**config.mk**
```make
export PLATFORM = ihp-sg13g2
export DESIGN_NAME = multi_digit_counter_display
export DESIGN_NICKNAME = d
export VERILOG_FILES = /design/src/rtl/multi_digit_counter_display.sv
export SDC_FILE = /design/constraint.sdc
export NUM_CORES = 1
export LEC_CHECK = 0
export BUFFER_PORTS_ARGS = -buffer_cell sg13g2_buf_4
export CORE_UTILIZATION = 30
export CTS_CLUSTER_DIAMETER = 100
export DETAILED_ROUTE_END_ITERATION = 8
export PLACE_DENSITY_LB_ADDON = 0.08
export SYNTH_ARGS = -nofsm -noshare
export SYNTH_HDL_FRONTEND = slang
export SYNTH_SLANG_ARGS = --single-unit
```
**constraint.sdc**
```tcl
create_clock -name ClkIn -period 1.3 [get_ports ClkIn]
set_clock_uncertainty 0.05 [all_clocks]
set_input_delay 0.195 -clock ClkIn [delete_from_list [all_inputs] [get_ports ClkIn]]
set_output_delay 0.195 -clock ClkIn [all_outputs]
set_load 0.01 [all_outputs]
```
**src/rtl/multi_digit_counter_display.sv**
```systemverilog
// multi_digit_counter_display
//   N-digit up/down counter with BCD or hex digits. A free-running prescaler
//   sets the count rate. The design also has a synchronous load and a one-cycle
//   wrap pulse. The count drives a time-multiplexed common-anode 7-segment
//   display, with one digit lit per scan slot.
// Ports
//   ClkIn   : system clock, rising edge
//   RstN    : asynchronous active-low reset
//   En      : count enable, sampled on tick cycles
//   Up      : 1 = count up, 0 = count down
//   Load    : synchronous load strobe (has priority over counting)
//   LoadVal : value to load, digit 0 in LoadVal[3:0]
//   Count   : current count, same digit packing as LoadVal
//   Wrap    : one-cycle pulse when the count overflows or underflows
//   Seg     : active-low segments, Seg[6]=a ... Seg[0]=g
//   Anode   : active-low one-hot digit select
module multi_digit_counter_display #(
  parameter int CLK_HZ   = 100000000,
  parameter int TICK_HZ  = 1,
  parameter int SCAN_HZ  = 1000,
  parameter int DIGITS   = 4,
  parameter int MODE_BCD = 1
) (
  input  logic                  ClkIn,
  input  logic                  RstN,
  input  logic                  En,
  input  logic                  Up,
  input  logic                  Load,
  input  logic [4*DIGITS-1:0]   LoadVal,
  output logic [4*DIGITS-1:0]   Count,
  output logic                  Wrap,
  output logic [6:0]            Seg,
  output logic [DIGITS-1:0]     Anode
);

  localparam int DIV_T = CLK_HZ / TICK_HZ;
  localparam int DIV_S = CLK_HZ / SCAN_HZ;
  localparam int TW    = $clog2(DIV_T);
  localparam int SW    = $clog2(DIV_S);
  localparam int IW    = (DIGITS > 1) ? $clog2(DIGITS) : 1;
  localparam logic [3:0] DIGIT_MAX = (MODE_BCD != 0) ? 4'd9 : 4'hF;

  // ---------------------------------------------------------------- prescalers
  logic [TW-1:0] tick_cnt;
  logic [SW-1:0] scan_cnt;
  logic          tick;
  logic          scan_tick;
  logic [IW-1:0] scan_idx;

  assign tick      = (tick_cnt == TW'(DIV_T - 1));
  assign scan_tick = (scan_cnt == SW'(DIV_S - 1));

  always_ff @(posedge ClkIn or negedge RstN) begin
    if (!RstN) begin
      tick_cnt <= '0;
      scan_cnt <= '0;
      scan_idx <= '0;
    end else begin
      tick_cnt <= tick ? '0 : tick_cnt + 1'b1;
      scan_cnt <= scan_tick ? '0 : scan_cnt + 1'b1;
      if (scan_tick) begin
        scan_idx <= (scan_idx == IW'(DIGITS - 1)) ? '0 : scan_idx + 1'b1;
      end
    end
  end

  // ---------------------------------------------------------- load sanitising
  // In BCD mode a nibble above 9 would never be reached by counting, so it is
  // forced to 0 on load to keep every digit inside its legal range.
  logic [4*DIGITS-1:0] load_clean;

  genvar gi;
  generate
    for (gi = 0; gi < DIGITS; gi++) begin : g_load
      assign load_clean[4*gi +: 4] =
        ((MODE_BCD != 0) && (LoadVal[4*gi +: 4] > 4'd9)) ? 4'd0 : LoadVal[4*gi +: 4];
    end
  endgenerate

  // ------------------------------------------------------- ripple count step
  // One always_comb walks the digits so the carry/borrow chain stays in a
  // single process. The final carry out is exactly the wrap condition.
  logic [4*DIGITS-1:0] count_step;
  logic                carry_out;

  always_comb begin
    logic       carry;
    logic [3:0] digit;
    count_step = Count;
    carry      = 1'b1;
    for (int i = 0; i < DIGITS; i++) begin
      digit = Count[4*i +: 4];
      if (carry) begin
        if (Up) begin
          if (digit == DIGIT_MAX) begin
            count_step[4*i +: 4] = 4'd0;
            carry = 1'b1;
          end else begin
            count_step[4*i +: 4] = digit + 4'd1;
            carry = 1'b0;
          end
        end else begin
          if (digit == 4'd0) begin
            count_step[4*i +: 4] = DIGIT_MAX;
            carry = 1'b1;
          end else begin
            count_step[4*i +: 4] = digit - 4'd1;
            carry = 1'b0;
          end
        end
      end
    end
    carry_out = carry;
  end

  always_ff @(posedge ClkIn or negedge RstN) begin
    if (!RstN) begin
      Count <= '0;
      Wrap  <= 1'b0;
    end else if (Load) begin
      Count <= load_clean;
      Wrap  <= 1'b0;
    end else if (tick && En) begin
      Count <= count_step;
      Wrap  <= carry_out;
    end else begin
      Wrap  <= 1'b0;
    end
  end

  // ------------------------------------------------------------------ display
  logic [3:0]        cur_digit;
  logic [DIGITS-1:0] anode_next;
  logic [6:0]        seg_next;

  generate
    for (gi = 0; gi < DIGITS; gi++) begin : g_anode
      assign anode_next[gi] = (scan_idx != IW'(gi));
    end
  endgenerate

  always_comb begin
    cur_digit = 4'd0;
    for (int i = 0; i < DIGITS; i++) begin
      if (scan_idx == IW'(i)) cur_digit = Count[4*i +: 4];
    end
  end

  always_comb begin
    seg_next = 7'b1111111;
    case (cur_digit)
      4'h0: seg_next = 7'b0000001;
      4'h1: seg_next = 7'b1001111;
      4'h2: seg_next = 7'b0010010;
      4'h3: seg_next = 7'b0000110;
      4'h4: seg_next = 7'b1001100;
      4'h5: seg_next = 7'b0100100;
      4'h6: seg_next = 7'b0100000;
      4'h7: seg_next = 7'b0001111;
      4'h8: seg_next = 7'b0000000;
      4'h9: seg_next = 7'b0000100;
      4'hA: seg_next = 7'b0001000;
      4'hB: seg_next = 7'b1100000;
      4'hC: seg_next = 7'b0110001;
      4'hD: seg_next = 7'b1000010;
      4'hE: seg_next = 7'b0110000;
      4'hF: seg_next = 7'b0111000;
      default: seg_next = 7'b1111111;
    endcase
  end

  // Registered outputs: blank while in reset, one cycle behind index/Count.
  always_ff @(posedge ClkIn or negedge RstN) begin
    if (!RstN) begin
      Seg   <= 7'b1111111;
      Anode <= '1;
    end else begin
      Seg   <= seg_next;
      Anode <= anode_next;
    end
  end

endmodule

```
==> metrics, run 1 <==
Leakage Power=1010 nW; Fill cells=1624; clk slew on worst S/H paths=about 30 ps; most common library cells after synthesis=dfrbpq_1, o21ai_1, nor2_1, nand2_1, xnor2_1; Bufs and invs on worst path=2; crit start category=register; grt ovf=0; RSZ-0062 raised after global routing=yes; CP Max Fanout=7; Routability Congestion=a little under 0.5; status=finished, violations left; top post-synthesis cells by area=dfrbpq_1, xnor2_1, o21ai_1, nor2_1, nand3_1; H-tree levels=4; DP Wirelength=12200 microns; Worst Path Required=1430 ps; slowest CP cell=and4_2; cell mode on critical path=buf_2; pins over their fanout limit=1; number of buffers created by CTS=17; Worst Tran Pin Value=240 ps; overall power=roughly 6.3 mW; number of global-route vias before repair=4007; largest net degree at the start of global routing=17; Unique masters post-synth=33; wire length on Metal3=7230 microns; gr usage total=0.0571; CP cell instances=buf_2, nand4_1, nor4_2, and4_2, buf_2, nand2_2, xor2_1, nor2_1; slew margin rel.=0.904; Yosys top cell area share=0.466; fin crit share=1.07; maximum VDD drop=10.9 mV; Vias=about 3900; final period demand of the worst path=1390 ps; n_taps=0; endpoint type of the worst setup path=register; Syn Inst Count=486; # rows=42; Ant. Diodes=0; final core occ=0.403; drt drc=0; violated checks=max-fanout violations, negative setup slack; initial antenna violation count=0; max layer used=Metal4; Pre-antenna DRT Iters=4; Hold Path Class=in2reg; fmax=0.718 GHz; CTS tree=done; Die Footprint=roughly 0.038 sq mm; Starting DRT DRC Count=247; sequential area share after synthesis=0.466; area added between synthesis and finish=32.0%; Final ANT Viol Nets=0; layout cell share with drive strength beyond 1=0.195; Max Root-Sink Buffers=2; Avg Inst Size Synth=16.0 sq um; YS warnings=1; # IOs=49; WL final=15700 microns; core area=0.0255 sq mm; Crit path max-delay family=simple AND/OR/NAND/NOR gates; chip width=196 microns; final setup violation count=17; PD cells=615 mW/mm^2; post-synthesis cell area=approximately 0.008 sq mm; CP peak stage delay=270 ps; Root Buffer=buf_8; WL Metal4=~340 microns; Initial Utilization=0.305; Sink Count=between 70 and 80; Hold Fails Final Rpt=0; Metal2 Wirelength=8130 microns; fin nets=~680; WHS=22.0 ps; Post-Syn Nets=roughly 500; Synth Flop Type=dfrbpq_1; Avg WL per Cell=23.6 microns; die height=just under 200 microns; Crit Path Category=reg2reg; Final Slew Violations=0; port bufs=48; synthesized flop and latch total=74; Max-Cap Viols=0; dominant cell type by area after synthesis=dfrbpq_1; fin worst setup slack=-93.5 ps; Clk Latency, worst-skew pair=around 300 ps; count leader, synth=dfrbpq_1; first-pass GRT wire length=~25000 microns; CP arrival=1520 ps; Via-to-Cell Ratio=5.80
power by group:
| group | internal, mW | switching (mW) |
|---|---|---|
| Sequential | 3.12 | 0.0292 |
| Clock | 1.85 | 0.794 |
| Combinational | 0.246 | 0.273 |
| Total | 5.22 | 1.10 |
worst reg2reg max path, stage delays in order (launching register included):
cell	delay, ps
dfrbpq_1	180
buf_2	100
nand4_1	170
nor4_2	200
and4_2	270
buf_2	110
nand2_2	40
xor2_1	100
nor2_1	50
cell type report:
type / instances / area, sq um / area share
timing repair buffer: 193 / 1950 / 0.189
clock inverter: 6 / 32.7 / 0.00318
sequential: 74 / 3630 / 0.353
clock buffer: 17 / 749 / 0.0729
inverter: 33 / 180 / 0.0175
multi-input combinational: 343 / 3750 / 0.364
layer usage:
metal | track usage | vias up
Metal5 | 0 | -
Metal1 | - | 2079
Metal3 | 0.0947 | 74
Metal4 | 0.00104 | 0
Metal2 | 0.137 | 1710
flip-flops by register name (all words and copies together) (netlist names):
register	count
Seg	7
scan_cnt	17
Count	16
tick_cnt	27
scan_idx	2
Wrap	1
Anode	4
cells by family (layout without fill, tap and decap cells):
group	Yosys count	in the layout	share of synthesized area
compound gates	72	72	0.0894
xor+xnor	49	49	0.0913
buf+inv	69	249	0.0645
flops	74	74	0.466
mux	13	13	0.0431
simple gates	209	209	0.246
per-stage QoR:
step	worst slack, ps	area (sq um)	instances	TNS [ps]
floorplan	-124	7790	486	-732
global placement	-109	9140	620	-1530
detailed placement	-122	9140	620	-1900
CTS	-81.2	10100	656	-913
global route	-195	10300	666	-3980
finish	-93.5	10300	666	-846
cell usage in the layout, fill, tap and decap left out, drive strengths merged:
cell type / instances
nand4: 19
and3: 7
xnor2: 34
buf: 208
nor2b: 7
nand3b: 7
xor2: 15
a21o: 6
nand2b: 11
or2: 5
nor2: 44
or3: 1
inv: 39
and2: 12
nor3: 11
nand3: 32
mux2: 8
a21oi: 13
or4: 1
o21ai: 45
dfrbpq: 74
a22oi: 6
nor4: 9
mux4: 5
a221oi: 2
and4: 4
nand2: 39
dlygate4sd3: 2
path summary, 6_finish.rpt:
check / slack [ps] / cells after the start / end / from
setup / recovery: -90 / 8 / tick_cnt[21]$_DFF_PN0_ / tick_cnt[8]$_DFF_PN0_
hold / removal: 20 / 3 / Count[13]$_DFFE_PN0P_ / LoadVal[13]
setup reg to reg: -90 / 8 / tick_cnt[21]$_DFF_PN0_ / tick_cnt[8]$_DFF_PN0_
hold reg to reg: 250 / 1 / scan_cnt[3]$_DFF_PN0_ / scan_cnt[3]$_DFF_PN0_
max in group asynchronous: 730 / 3 / tick_cnt[15]$_DFF_PN0_ / RstN
min in group asynchronous: 170 / 2 / Count[3]$_DFFE_PN0P_ / RstN
timing repair:
item / 4_1_cts / 5_1_grt
pin swaps: 7 / 17
cloned: 0 / 0
gates resized for setup: 15 / 23
setup buffers: 13 / 8
endpoints found under the hold margin: 0 / 2
hold buffers: 0 / 2
endpoints found under the setup margin: 28 / 38
(Power assumes the default switching activity.)
==> run 2, diff against run 1 <==
Settings changed: CORE_ASPECT_RATIO from default to 1.1.
==> run 2 against run 1 <==
  * The run still ends with max-fanout violations, negative setup slack unresolved
  * Flip-flop and latch count unchanged
  * Clock-buffer cell count grew 8
  * Sequential power hardly changed
  * Die area hardly changed
  * Critical path type unchanged
  * First-iteration DRC count is 13% lower
  * Design area rose by 0.72%
  * Sequential share of layout area is 0.20 points lower
  * Power grew 1.5%
  * Core utilization grew 0.39 points
  * Via count shrank 1.2%
==> metrics, run 2 (synthesized netlist as in run 1, its figures left out) <==
crit path from=tick_cnt[26]$_DFF_PN0_; die height=204 microns (+4.0%); RSZ-0062 raised after global routing=yes; max reg flops=27 (unchanged); maximum VDD drop=7.52 mV (-31%); CP arrival=1560 ps (+40 ps); crit start category=register; core area=0.0255 sq mm (-0.24%); final period demand of the worst path=1430 ps (+33.6 ps); pins over their fanout limit=1 (unchanged); endpoint type of the worst setup path=register; Fill cells=1620 (-0.25%); register area=0.00363 sq mm (+0.15%); Combinational Power Share=0.081 (about the same); WHS=26.0 ps (+4.05 ps); clk slew on worst S/H paths=30 ps (about the same); Die Footprint=0.0385 sq mm (about the same); Hold Path Class=in2reg; Final ANT Viol Nets=0 (unchanged); fin nets=685 (+0.29%); final setup violation count=20 (+3); layout cell share with drive strength beyond 1=0.173 (-0.0221); DP Wirelength=11900 microns (-2.2%); chip width=189 microns (-3.8%); Worst Path Required=1430 ps (about the same); biggest regs=tick_cnt x27, scan_cnt x17, Count x16; Leakage Power=1000 nW (-0.84%); Seq pwr share=0.492 (-0.007); first-pass GRT wire length=24700 microns (-1.6%); Clk network pwr share=0.427 (+0.008); final core occ=0.407 (+0.00390); Max-Cap Viols=0 (unchanged); worst r2r src=tick_cnt[26]$_DFF_PN0_; drt drc=0 (unchanged); Initial Utilization=0.306 (+0.000739); Starting DRT DRC Count=215 (-13%); Worst Tran Pin Value=237 ps (-3.13 ps); overall power=6.41 mW (+1.5%); fin crit share=1.10 (+0.0259); # rows=44 (+4.8%); Largest Register=tick_cnt; flop-to-flop setup slack=-130 ps (-30 ps); grt ovf=0 (unchanged); Crit Path Category=reg2reg; status=finished, violations left; violated checks=max-fanout violations, negative setup slack; Pint=5.29 mW (+1.4%); initial antenna violation count=0 (unchanged); fmax=0.701 GHz (-2.4%); number of buffers created by CTS=17 (unchanged); # IOs=49 (unchanged); Avg WL per Cell=22.9 microns (-3.0%); H-tree levels=4 (unchanged); PD cells=619 mW/mm^2 (+0.72%); Root Buffer=buf_8; most common cell after layout, fill and taps aside=buf_1; Net Sw Frac=0.174 (+0.000440); Vias=3816 (-1.2%); Final Slew Violations=0 (unchanged); port bufs=48 (unchanged); gr usage total=0.0563 (-0.000768); n_taps=0 (unchanged); area added between synthesis and finish=33.0%; most frequent cells in the layout=buf_1, dfrbpq_1, buf_4; slew margin rel.=0.906 (+0.00125); Ant. Diodes=0 (unchanged); Hold Fails Final Rpt=0 (unchanged); Routability Congestion=0.483 (-1.4%); Via-to-Cell Ratio=5.64 (-2.7%); number of global-route vias before repair=3997 (-0.25%); CP Max Fanout=4 (-3); net switching power=1.12 mW (+1.7%); hold path startpoint=LoadVal[13]; Sink Count=74 (unchanged); fin worst setup slack=-127 ps (-33.6 ps); Pre-antenna DRT Iters=4 (unchanged); WL final=15500 microns (-1.6%); area occupied by multi-input gates=0.00372 sq mm (-0.63%); Clk Latency, worst-skew pair=310 ps (about the same); CTS tree=done; largest net degree at the start of global routing=17 (unchanged); Max Root-Sink Buffers=2 (unchanged)
## run 2: repair_timing
item                                   in CTS  in global routing
hold buffers                                3                  0
pin swaps                                  14                 12
resized for setup                          19                 19
endpoints found under the hold margin       3                  0
setup endpoints to repair                  28                 32
setup buffers                              11                 13
## run 2: final cells by class
cell class / count / share of cell area
multi-input cells: 343 / 0.359
flip-flops and latches: 74 / 0.351
repair buffers: 195 / 0.191
clock buffers: 25 / 0.0780
inverters: 33 / 0.0173
clock inverters: 6 / 0.00315
## run 2: power by group through the flow
stage	Combinational (mW)	Clock (mW)	Sequential (mW)
3_5_place_dp	0.506	0	3.18
4_1_cts	0.518	2.81	3.16
2_1_floorplan	0.257	0	3.17
3_3_place_gp	0.502	0	3.18
6_report	0.518	2.74	3.16
5_1_grt	0.575	2.91	3.16
## run 2: path summary, 6_finish.rpt
kind,cells after the start,end
max in group asynchronous,3,Count[5]$_DFFE_PN0P_
worst max-delay path,9,Count[14]$_DFFE_PN0P_
worst min-delay path,3,Count[13]$_DFFE_PN0P_
min in group asynchronous,2,tick_cnt[13]$_DFF_PN0_
worst min register to register,1,tick_cnt[7]$_DFF_PN0_
worst max register to register,9,Count[14]$_DFFE_PN0P_
## run 2: per-stage QoR
| stage | area [sq um] | setup slack [ps] | cells | TNS [ps] |
|---|---|---|---|---|
| CTS | 10200 | -114 | 666 | -1340 |
| global placement | 9130 | -158 | 621 | -1750 |
| global route | 10400 | -231 | 676 | -4660 |
| finish | 10400 | -127 | 676 | -1160 |
| detailed placement | 9130 | -145 | 621 | -2070 |
| floorplan | 7790 | -124 | 486 | -732 |
## run 2: worst max-delay path: stages, from the launching register on
cell and delay [ps]:
dfrbpq_1 180, nor2b_2 120, and3_1 130, nand4_1 140, buf_4 110, nor4_2 140
buf_2 130, buf_1 80, mux2_1 160, o21ai_1 70
## run 2: per-layer routing
metal   global-route usage  routed length, microns
Metal2               0.142                    8310
Metal3              0.0884                    6740
Metal4             0.00117                     403
Metal5                   0                       0
